**config.mk**
```make
export PLATFORM = asap7
export DESIGN_NAME = seq_pattern_detector_flat
export DESIGN_NICKNAME = d
export VERILOG_FILES = /design/src/rtl/seq_pattern_detector_pkg.sv /design/src/rtl/seq_pattern_detector_if.sv /design/src/rtl/seq_pattern_detector_sat_counter.sv /design/src/rtl/seq_pattern_detector.sv /design/src/flat_wrapper.sv
export SDC_FILE = /design/constraint.sdc
export NUM_CORES = 1
export LEC_CHECK = 0
export ABC_AREA = 1
export BUFFER_PORTS_ARGS = -buffer_cell BUFx2_ASAP7_75t_R
export CAP_MARGIN = 20
export CORE_UTILIZATION = 40
export CORNER = BC
export DETAILED_ROUTE_END_ITERATION = 7
export GPL_TIMING_DRIVEN = 0
export PLACE_DENSITY_LB_ADDON = 0.2
export SLEW_MARGIN = 30
export SYNTH_ARGS = -nofsm -noshare
export SYNTH_HDL_FRONTEND = slang
export SYNTH_HIERARCHICAL = 1
export SYNTH_MINIMUM_KEEP_SIZE = 0
export SYNTH_SLANG_ARGS = --single-unit
```
**constraint.sdc**
```tcl
# times in ps, capacitances in fF
create_clock -name CLK -period 361 [get_ports CLK]
set_input_delay 36.1 -clock CLK [delete_from_list [all_inputs] [get_ports CLK]]
set_output_delay 36.1 -clock CLK [all_outputs]
set_load 5 [all_outputs]
```
**src/rtl/seq_pattern_detector_pkg.sv**
```systemverilog
// Shared types and bounds for the serial pattern detector.
//   det_state_t : FSM encoding (S_FILL collects a full window, S_HUNT checks every bit)
//   PAT_W_MAX   : largest supported pattern length
//   CNT_W_MAX   : largest supported match counter width
package seq_det_pkg;

  typedef enum logic [0:0] {
    S_FILL,
    S_HUNT
  } det_state_t;

  localparam int unsigned PAT_W_MAX = 16;
  localparam int unsigned CNT_W_MAX = 16;

endpackage

```
**src/rtl/seq_pattern_detector_if.sv**
```systemverilog
// Interface bundling the detector's stream, control and status signals.
//   master : stream source / controller (drives en, din, overlap, pat_load, pattern_in, clr)
//   slave  : the detector (drives q, match_cnt, armed)
interface seq_pattern_detector_if #(
  parameter int unsigned PAT_W = 4,
  parameter int unsigned CNT_W = 8
) ();

  logic             en;
  logic             din;
  logic             overlap;
  logic             pat_load;
  logic [PAT_W-1:0] pattern_in;
  logic             clr;
  logic             q;
  logic [CNT_W-1:0] match_cnt;
  logic             armed;

  modport master (
    output en, din, overlap, pat_load, pattern_in, clr,
    input  q, match_cnt, armed
  );

  modport slave (
    input  en, din, overlap, pat_load, pattern_in, clr,
    output q, match_cnt, armed
  );

endinterface

```
**src/rtl/seq_pattern_detector_sat_counter.sv**
```systemverilog
// Saturating up-counter used for the detector's match count.
//   clk   : clock
//   rst_n : asynchronous active-low reset, clears the count
//   inc   : add one this cycle (ignored once the count is all ones)
//   clr   : synchronous clear, has priority over inc
//   cnt   : current count
module sat_counter #(
  parameter int unsigned W = 8
) (
  input  logic         clk,
  input  logic         rst_n,
  input  logic         inc,
  input  logic         clr,
  output logic [W-1:0] cnt
);

  logic [W-1:0] cnt_q;
  logic [W-1:0] cnt_d;

  always_comb begin
    cnt_d = cnt_q;
    if (clr) begin
      cnt_d = '0;
    end else if (inc && (cnt_q != '1)) begin
      cnt_d = cnt_q + 1'b1;
    end
  end

  always_ff @(posedge clk or negedge rst_n) begin
    if (!rst_n) begin
      cnt_q <= '0;
    end else begin
      cnt_q <= cnt_d;
    end
  end

  assign cnt = cnt_q;

endmodule

```
**src/rtl/seq_pattern_detector.sv**
```systemverilog
// Serial bit-pattern detector with programmable PAT_W-bit pattern.
//   CLK     : clock
//   reset_n : asynchronous active-low reset
//   bus     : slave modport of seq_pattern_detector_if
//             en/din stream, overlap mode, pat_load/pattern_in, clr,
//             q match flag, match_cnt saturating count, armed (window full)
// Build option SEQ_DET_REG_OUT_EN: when defined q is registered (one cycle
// after the completing bit); otherwise q is the combinational match.
module seq_pattern_detector
  import seq_det_pkg::*;
#(
  parameter int unsigned PAT_W = 4,
  parameter int unsigned CNT_W = 8
) (
  input  logic                  CLK,
  input  logic                  reset_n,
  seq_pattern_detector_if.slave bus
);

  localparam int unsigned FCNT_W = $clog2(PAT_W);
  localparam logic [FCNT_W-1:0] FCNT_LAST = FCNT_W'(PAT_W - 1);

  if (PAT_W < 2 || PAT_W > PAT_W_MAX) begin : g_pat_w_err
    $error("seq_pattern_detector: PAT_W=%0d outside 2..%0d", PAT_W, PAT_W_MAX);
  end
  if (CNT_W < 1 || CNT_W > CNT_W_MAX) begin : g_cnt_w_err
    $error("seq_pattern_detector: CNT_W=%0d outside 1..%0d", CNT_W, CNT_W_MAX);
  end

  det_state_t        state_q, state_d;
  logic [FCNT_W-1:0] fcnt_q, fcnt_d;
  logic [PAT_W-2:0]  hist_q, hist_d;
  logic [PAT_W-1:0]  pat_q, pat_d;
  logic [PAT_W-1:0]  window;
  logic              hit;
  logic              match;

  // Window is the stored history plus the bit arriving this cycle.
  assign window = {hist_q, bus.din};
  assign hit    = (window == pat_q);

  always_comb begin
    state_d = state_q;
    fcnt_d  = fcnt_q;
    hist_d  = hist_q;
    pat_d   = pat_q;
    match   = 1'b0;
    if (bus.pat_load) begin
      // Loading a pattern flushes all progress; the din of this cycle is dropped.
      pat_d   = bus.pattern_in;
      hist_d  = '0;
      fcnt_d  = '0;
      state_d = S_FILL;
    end else if (bus.en) begin
      hist_d = window[PAT_W-2:0];
      unique case (state_q)
        S_FILL: begin
          if (fcnt_q == FCNT_LAST) begin
            match  = hit;
            fcnt_d = '0;
            // Non-overlapping hit restarts the fill; anything else arms hunting.
            if (!(hit && !bus.overlap)) begin
              state_d = S_HUNT;
            end
          end else begin
            fcnt_d = fcnt_q + 1'b1;
          end
        end
        S_HUNT: begin
          match = hit;
          if (hit && !bus.overlap) begin
            state_d = S_FILL;
            fcnt_d  = '0;
          end
        end
        default: begin
          state_d = S_FILL;
          fcnt_d  = '0;
        end
      endcase
    end
  end

  always_ff @(posedge CLK or negedge reset_n) begin
    if (!reset_n) begin
      state_q <= S_FILL;
      fcnt_q  <= '0;
      hist_q  <= '0;
      pat_q   <= '0;
    end else begin
      state_q <= state_d;
      fcnt_q  <= fcnt_d;
      hist_q  <= hist_d;
      pat_q   <= pat_d;
    end
  end

  assign bus.armed = (state_q == S_HUNT);

`ifdef SEQ_DET_REG_OUT_EN
  logic q_q;
  logic q_d;

  assign q_d = match;

  always_ff @(posedge CLK or negedge reset_n) begin
    if (!reset_n) begin
      q_q <= 1'b0;
    end else begin
      q_q <= q_d;
    end
  end

  assign bus.q = q_q;
`else
  assign bus.q = match;
`endif

  sat_counter #(
    .W (CNT_W)
  ) u_match_cnt (
    .clk   (CLK),
    .rst_n (reset_n),
    .inc   (match),
    .clr   (bus.clr),
    .cnt   (bus.match_cnt)
  );

endmodule

```
**src/flat_wrapper.sv**
```systemverilog
// flat-port wrapper written by rule: the top's interface ports become plain ports
module seq_pattern_detector_flat import seq_det_pkg::*;
#(
  parameter int unsigned PAT_W = 4,
  parameter int unsigned CNT_W = 8
)
  (CLK, reset_n, bus_en, bus_din, bus_overlap, bus_pat_load, bus_pattern_in, bus_clr, bus_q, bus_match_cnt, bus_armed);
  seq_pattern_detector_if #(.PAT_W(PAT_W), .CNT_W(CNT_W)) bus_i ();
  input  logic CLK;
  input  logic reset_n;
  input wire logic [$bits(bus_i.en)-1:0] bus_en;
  input wire logic [$bits(bus_i.din)-1:0] bus_din;
  input wire logic [$bits(bus_i.overlap)-1:0] bus_overlap;
  input wire logic [$bits(bus_i.pat_load)-1:0] bus_pat_load;
  input wire logic [$bits(bus_i.pattern_in)-1:0] bus_pattern_in;
  input wire logic [$bits(bus_i.clr)-1:0] bus_clr;
  output wire logic [$bits(bus_i.q)-1:0] bus_q;
  output wire logic [$bits(bus_i.match_cnt)-1:0] bus_match_cnt;
  output wire logic [$bits(bus_i.armed)-1:0] bus_armed;
  assign bus_i.en = bus_en;
  assign bus_i.din = bus_din;
  assign bus_i.overlap = bus_overlap;
  assign bus_i.pat_load = bus_pat_load;
  assign bus_i.pattern_in = bus_pattern_in;
  assign bus_i.clr = bus_clr;
  assign bus_q = bus_i.q;
  assign bus_match_cnt = bus_i.match_cnt;
  assign bus_armed = bus_i.armed;
  seq_pattern_detector #(.PAT_W(PAT_W), .CNT_W(CNT_W)) u_core (.CLK(CLK), .reset_n(reset_n), .bus(bus_i));
endmodule
```
==> reports/metrics.yaml, run 1 <==
maxSlewViolCount: 0
p_leak_nw: 10.0
cts_root_buf: "BUFx2"
n_antenna_cell: 0
cts.sinks: 18
dpl.hpwl_um: 238
crit_type: "flop to primary output"
syn-mean-instance-area_um2: 0.138
cp-start-kind: "flop"
synth_top_area_frac: 0.387
rows: 24
most-common-layout-cells: "24 x BUFx2, 21 x INVx1, 18 x DFFASRHQNx1, 18 x TIEHIx1, 17 x NOR2x1"
syn_area_um2: 17.6
worst_pin_slew_ps: 64.4
dp_cells: 212
die_w_um: 8.64
cp_data_required_time_ps: 325
gp_congestion: 0.477
hold_viol_final: 0
grt_pass1_wl_um: 482
power_density_nw_per_um2: 6470
synthDistinctLibCells: 26
cts_setup_buffers: 0
port_buffers: 20
fillCellCount: 222
synth_seq_cells: 18
grt_usage: 0.0504
core_um2: 42.7
min_period_over_period: 0.610
wl_per_cell_um: 1.36
route.vias.total: 1192
antenna_left: 0
clkPwrFrac: 0.352
yosysWarnings: 34
internal_power_uw: 90.3
setup_viol: 0
insertion_delay_ps: 34
p_comb_frac: 0.243
drive_above_1_share: 0.268
synthTopCellsByArea: "DFFASRHQNx1 39%, NOR2x1 8.4%, NAND2x1 6.9%, OAI21x1 6.0%, INVx1 5.2%"
cts_resized: 0
instances_no_fill: 216
yosys.area.top_type: "DFFASRHQNx1"
clock.fmax_mhz: 4540
syn_inst: 128
drt_iter0_drc: 15
io_pins: 21
path_max_fanout: 5
rsz0062_at_grt: "false"
gr-total-overflow: 0
drc: 0
die_h_um: 8.64
tns_ps: 0
cts_buffer_depth: 2
switching_power_uw: 49.4
hold_buffers: 0
ctsHtreeMaxLevel: 1
via_per_inst: 5.52
end_kind: "primary output"
final_common_cell: "BUFx2"
drt_wl_total_um: 294
initial_core_util: 0.413
die_area_um2: 74.7
finalCriticalPeriod_ps: 220
crit_arrival_ps: 184
max-slew-margin-rel: 0.799
synth-seq-area-share: 0.387
clk_pin_slew_worst_paths_ps: 25
irDropWorstVdd_v: 0.00125
grt_pass1_vias: 1133
cts_buffers: 3
final_nets: 180
pwr-share-seq: 0.405
cts_tree: "built"
p_sw_frac: 0.354
area_delta_synth_final_pct: 22.4
skew_ps: 2.49
grt_max_degree: 19
hp-class: "primary input to asynchronous set/reset pin"
maxCapViolations: 0
first_pass_iters: 2
outcome: "finished clean"
[cell usage after synthesis]
| cell | count |
|---|---|
| AOI21x1 | 4 |
| AO31x2 | 1 |
| NAND2x2 | 4 |
| XOR2x2 | 4 |
| AND4x1 | 1 |
| AND2x2 | 3 |
| NAND3x1 | 3 |
| BUFx2 | 1 |
| OAI21x1 | 9 |
| DFFASRHQNx1 | 18 |
| INVx2 | 1 |
| XNOR2x2 | 1 |
| NOR2x1 | 17 |
| INVx1 | 21 |
| XNOR2x1 | 3 |
| OA21x2 | 2 |
| AOI211x1 | 1 |
| AO22x1 | 4 |
| NOR2x2 | 4 |
| XOR2x1 | 1 |
| NAND2x1 | 14 |
| OR4x1 | 1 |
| AO21x1 | 5 |
| TIEHIx1 | 2 |
| AND3x1 | 2 |
| OR3x1 | 1 |
[critical path, cell delays in order (launching register included)]
cell	delay, ps
DFFASRHQNx1	56
XNOR2x1	21
NAND2x1	15
NOR2x2	12
AND2x2	23
BUFx2	22
[power groups by stage]
| stage | Clock [mW] | Combinational, mW | Sequential [mW] |
|---|---|---|---|
| 6_report | 0.0492 | 0.0340 | 0.0566 |
| 5_1_grt | 0.0511 | 0.0356 | 0.0569 |
| 4_1_cts | 0.0499 | 0.0342 | 0.0566 |
| 3_5_place_dp | 0 | 0.0341 | 0.0582 |
| 3_3_place_gp | 0 | 0.0337 | 0.0581 |
| 2_1_floorplan | 0 | 0.0269 | 0.0578 |
[metal layers]
metal / track usage / routed length (µm) / part of all wire / vias up
M7: 0 / 0 / 0 / -
M6: 0 / 0 / 0 / 0
M5: 0.0285 / 16 / 0.054 / 0
M4: 0.0152 / 22 / 0.075 / 15
M3: 0.0956 / 141 / 0.48 / 57
M2: 0.108 / 114 / 0.39 / 666
M1: - / - / - / 454
[stage by stage]
step	hold slack (ps)	util	worst slack (ps)	cell area [µm²]	total power, mW
3_3_place_gp	42.0	0.497	158	21.2	0.0918
5_1_grt	6.30	0.506	133	21.6	0.144
4_1_cts	5.87	0.506	139	21.6	0.141
3_5_place_dp	41.9	0.497	157	21.2	0.0923
6_report	6.44	0.506	141	21.6	0.140
2_1_floorplan	19.2	-	152	18.3	0.0846
[cell type report]
| class | instances | area [µm²] | share of cell area |
|---|---|---|---|
| buffer | 1 | 0.0729 | 0.00338 |
| clock buffer | 4 | 0.394 | 0.0182 |
| inverter | 22 | 0.977 | 0.0452 |
| multi-input combinational | 85 | 9.68 | 0.448 |
| sequential | 18 | 6.82 | 0.316 |
| tap | 48 | 1.40 | 0.0648 |
| tie | 18 | 0.787 | 0.0365 |
| timing repair buffer | 20 | 1.46 | 0.0675 |
[flip-flops by register name, indices dropped and copies added, names as in the netlist]
signal                  count
u_core/bus.armed            1
u_core/fcnt_q               2
u_core/u_match_cnt/cnt      8
u_core/hist_q               3
u_core/pat_q                4
[final timing paths]
path / cells after the start / startpoint / endpoint / slack (ps)
max in group asynchronous: 1 / reset_n / u_core/u_match_cnt/cnt[2]$_DFFE_PN0P_ / 342
worst min register to register: 1 / u_core/fcnt_q[0]$_DFFE_PN0P_ / u_core/fcnt_q[0]$_DFFE_PN0P_ / 42
min in group CLK: 2 / bus_clr / u_core/u_match_cnt/cnt[7]$_DFFE_PN0P_ / 10
worst max-delay path: 5 / u_core/pat_q[3]$_DFFE_PN0P_ / bus_q / 141
worst min-delay path: 1 / reset_n / u_core/u_match_cnt/cnt[1]$_DFFE_PN0P_ / 6
worst max register to register: 8 / u_core/pat_q[0]$_DFFE_PN0P_ / u_core/u_match_cnt/cnt[2]$_DFFE_PN0P_ / 154
[cells by family (layout without fill, tap and decap cells)]
| logic type | count (synthesis) | after routing | share of synthesized area |
|---|---|---|---|
| and+or+nand+nor | 50 | 50 | 0.288 |
| xor gates and xnor gates | 9 | 9 | 0.0851 |
| buffers and inverters | 23 | 47 | 0.0595 |
| DFF | 18 | 18 | 0.387 |
| AOI/OAI and AO/OA | 26 | 26 | 0.175 |
| other | 2 | 18 | 0.00496 |
Power figures use the tool's default switching activity.
==> inputs of run 2 (changes only) <==
- ABC_AREA: 1 -> 0
- clock period: 361 -> 190 ps (I/O delays scaled with it)
==> reports/metrics.yaml, run 2 <==
end_kind: "flop"
max-slew-margin-rel: 0.807  # +0.00859
r2r_slack_ps: -8  # -161 ps
most-common-layout-cells: "30 x BUFx2, 18 x DFFASRHQNx1, 18 x TIEHIx1"
yosys-top-cells-count: "18 x DFFASRHQNx1, 17 x INVx1, 9 x NOR2x1, 7 x AO21x1, 6 x OA211x2"
cts_tree: "built"
gp_congestion: 0.494  # +3.4%
yosysWarnings: 34  # unchanged
setup_viol: 3  # +3
wl_per_cell_um: 1.30  # -4.5%
finalCriticalPeriod_ps: 198
dp_cells: 179  # -16%
r2r_end: "u_core/u_match_cnt/cnt[5]$_DFFE_PN0P_"
min_period_over_period: 1.04
port_buffers: 20  # unchanged
maxSlewViolCount: 0  # unchanged
m3WireLength_um: 129  # -8.5%
cp-start-kind: "flop"
yosysMostFrequentCell: "DFFASRHQNx1"
fin_ws_ps: -7.65  # -149 ps
path_max_fanout: 6  # +1
skew_ps: 2.36  # -0.134 ps
grt_max_degree: 19  # unchanged
fillCellCount: 198  # -11%
antenna_left: 0  # unchanged
syn_area_um2: 14.5  # -18%
m4_length_um: 14  # -36%
io_pins: 21  # unchanged
hold_viol_final: 1  # +1
synthFlopType: "DFFASRHQNx1"
drc: 0  # unchanged
die_area_um2: 64.4  # -14%
r2r_start: "u_core/pat_q[2]$_DFFE_PN0P_"
layout.area.seq_um2: 6.82  # unchanged
synthTopCellsByArea: "DFFASRHQNx1 47%, NOR2x1 5.4%, INVx1 5.1%, OA211x2 4.8%, AO21x1 4.2%"
insertion_delay_ps: 34  # about the same
grt_pass1_vias: 1065  # -6.0%
r2r_cells: 6  # -2
gr-total-overflow: 0  # unchanged
cp_data_required_time_ps: 212  # -113 ps
cts_buffer_depth: 2  # unchanged
rsz0062_at_grt: "true"
syn-mean-instance-area_um2: 0.147  # +6.3%
n_antenna_cell: 0  # unchanged
syn_inst: 99  # -23%
power_uw: 244  # +74%
clock.fmax_mhz: 5060
p_leak_nw: 9.08  # -9.3%
rows: 22  # -8.3%
grt_pass1_wl_um: 442  # -8.3%
crit_arrival_ps: 220  # +36 ps
cts.sinks: 18  # unchanged
synthDistinctLibCells: 27  # +3.8%
holdWs_ps: -0.759  # -7.19 ps
via_per_inst: 5.52  # about the same
irDropWorstVdd_v: 0.00283  # +130%
violations: "negative hold slack, negative setup slack"
hp-class: "primary input to asynchronous set/reset pin"
largest_register_ff_count: 8  # unchanged
first_pass_iters: 2  # unchanged
die_w_um: 8.02  # -7.2%
synth-seq-area-share: 0.470  # +0.0836
initial_core_util: 0.407  # -0.00580
crit_type: "flop to flop"
dpl.hpwl_um: 191  # -20%
area_delta_synth_final_pct: 34.8
clk_pin_slew_worst_paths_ps: 24  # about the same
power_density_nw_per_um2: 12500  # +93%
ctsHtreeMaxLevel: 1  # unchanged
final_nets: 165  # -8.3%
outcome: "finished, violations left"
worst_pin_slew_ps: 61.7  # -2.75 ps
cts_root_buf: "BUFx2"
maxCapViolations: 0  # unchanged
synth_seq_cells: 18  # unchanged
drt_wl_total_um: 256  # -13%
async_flop_share: 1.00  # unchanged
cts_buffers: 3  # unchanged
drt-m2-wl_um: 99  # -13%
synth_top_area_frac: 0.470  # +0.0836
final_common_cell: "BUFx2"
core_um2: 35.6  # -17%
drt_iter0_drc: 9  # -6
multi_input_area_um2: 6.71  # -31%
yosys.area.top_type: "DFFASRHQNx1"
instances_no_fill: 197  # -8.8%
drive_above_1_share: 0.373  # +0.105
route.vias.total: 1088  # -8.7%
die_h_um: 8.02  # -7.2%
grt_usage: 0.0524  # +0.00198
-- run 2: cell types whose count changed in the layout (fill, tap and decap cells not counted), moves of 6 or more --
cell,delta
NAND2x1,-10
BUFx3,+9
NOR2x1,-9
OAI21x1,-6
OA211x2,+6
BUFx2,+6
-- run 2: critical path, cell delays in order (launching register included) --
cell	delay [ps]
DFFASRHQNx1	50
XOR2x2	22
OR4x2	36
NOR2x2	14
AND4x2	31
XNOR2x1	16
AND2x2	15
-- run 2: timing repair --
| action | in CTS | in global routing |
|---|---|---|
| setup endpoints to repair | 7 | 4 |
| pin swaps | 3 | 0 |
| setup buffers | 6 | 1 |
| hold endpoints to repair | 26 | 0 |
| hold buffers | 7 | 0 |
| gates resized for setup | 2 | 0 |
-- run 2: worst max-delay path by stage --
stage | endpoint | depth (start not counted) | start | slack (ps)
floorplan | u_core/u_match_cnt/cnt[5]$_DFFE_PN0P_ | 6 | u_core/hist_q[0]$_DFFE_PN0P_ | -17
global placement | u_core/u_match_cnt/cnt[5]$_DFFE_PN0P_ | 6 | u_core/hist_q[0]$_DFFE_PN0P_ | -17
detailed placement | u_core/u_match_cnt/cnt[5]$_DFFE_PN0P_ | 6 | u_core/hist_q[0]$_DFFE_PN0P_ | -18
CTS | u_core/u_match_cnt/cnt[5]$_DFFE_PN0P_ | 6 | u_core/pat_q[2]$_DFFE_PN0P_ | -9
global route | u_core/u_match_cnt/cnt[5]$_DFFE_PN0P_ | 6 | u_core/pat_q[1]$_DFFE_PN0P_ | -12
finish | u_core/u_match_cnt/cnt[5]$_DFFE_PN0P_ | 6 | u_core/pat_q[2]$_DFFE_PN0P_ | -8
-- run 2: per-stage QoR --
stage               utilization  setup WS [ps]  TNS (ps)  instance area (µm²)
global placement          0.506          -17.3     -45.6                 18.0
floorplan                     -          -16.8     -37.0                 15.3
global route              0.549          -12.2     -35.3                 19.6
finish                    0.549          -7.65     -21.3                 19.6
CTS                       0.547          -8.78     -24.0                 19.5
detailed placement        0.506          -18.1     -51.1                 18.0
-- run 2: area by class of cell --
class                   count  share of cell area
flip-flops and latches     18               0.349
repair buffers             34               0.133
multi-input cells          59               0.343
clock buffers               4              0.0201
inverters                  18              0.0410
well taps                  44              0.0656
tie cells                  18              0.0403
plain buffers               2             0.00820
-- run 2: cell families after synthesis --
| group | share of synthesized area |
|---|---|
| AND/OR/NAND/NOR | 0.190 |
| AO/OA/AOI/OAI | 0.209 |
| buffers and inverters | 0.0663 |
| flip-flops | 0.470 |
| XOR/XNOR | 0.0583 |
| other | 0.00603 |
-- run 2: report_power, final --
part           switching, mW  leakage [nW]  total [mW]  internal (mW)
sequential           0.00555          1.89       0.101         0.0959
clock                 0.0467         0.283      0.0917         0.0451
combinational         0.0251          6.91      0.0505         0.0254
-- run 2: metal layers --
layer  up-vias  part of all wire  track usage
M7           -                 0            0
M6           0                 0            0
M5           0             0.051       0.0251
M4          18             0.055       0.0208
M3          43              0.50        0.103
M2         612              0.39        0.109
M1         415                 -            -
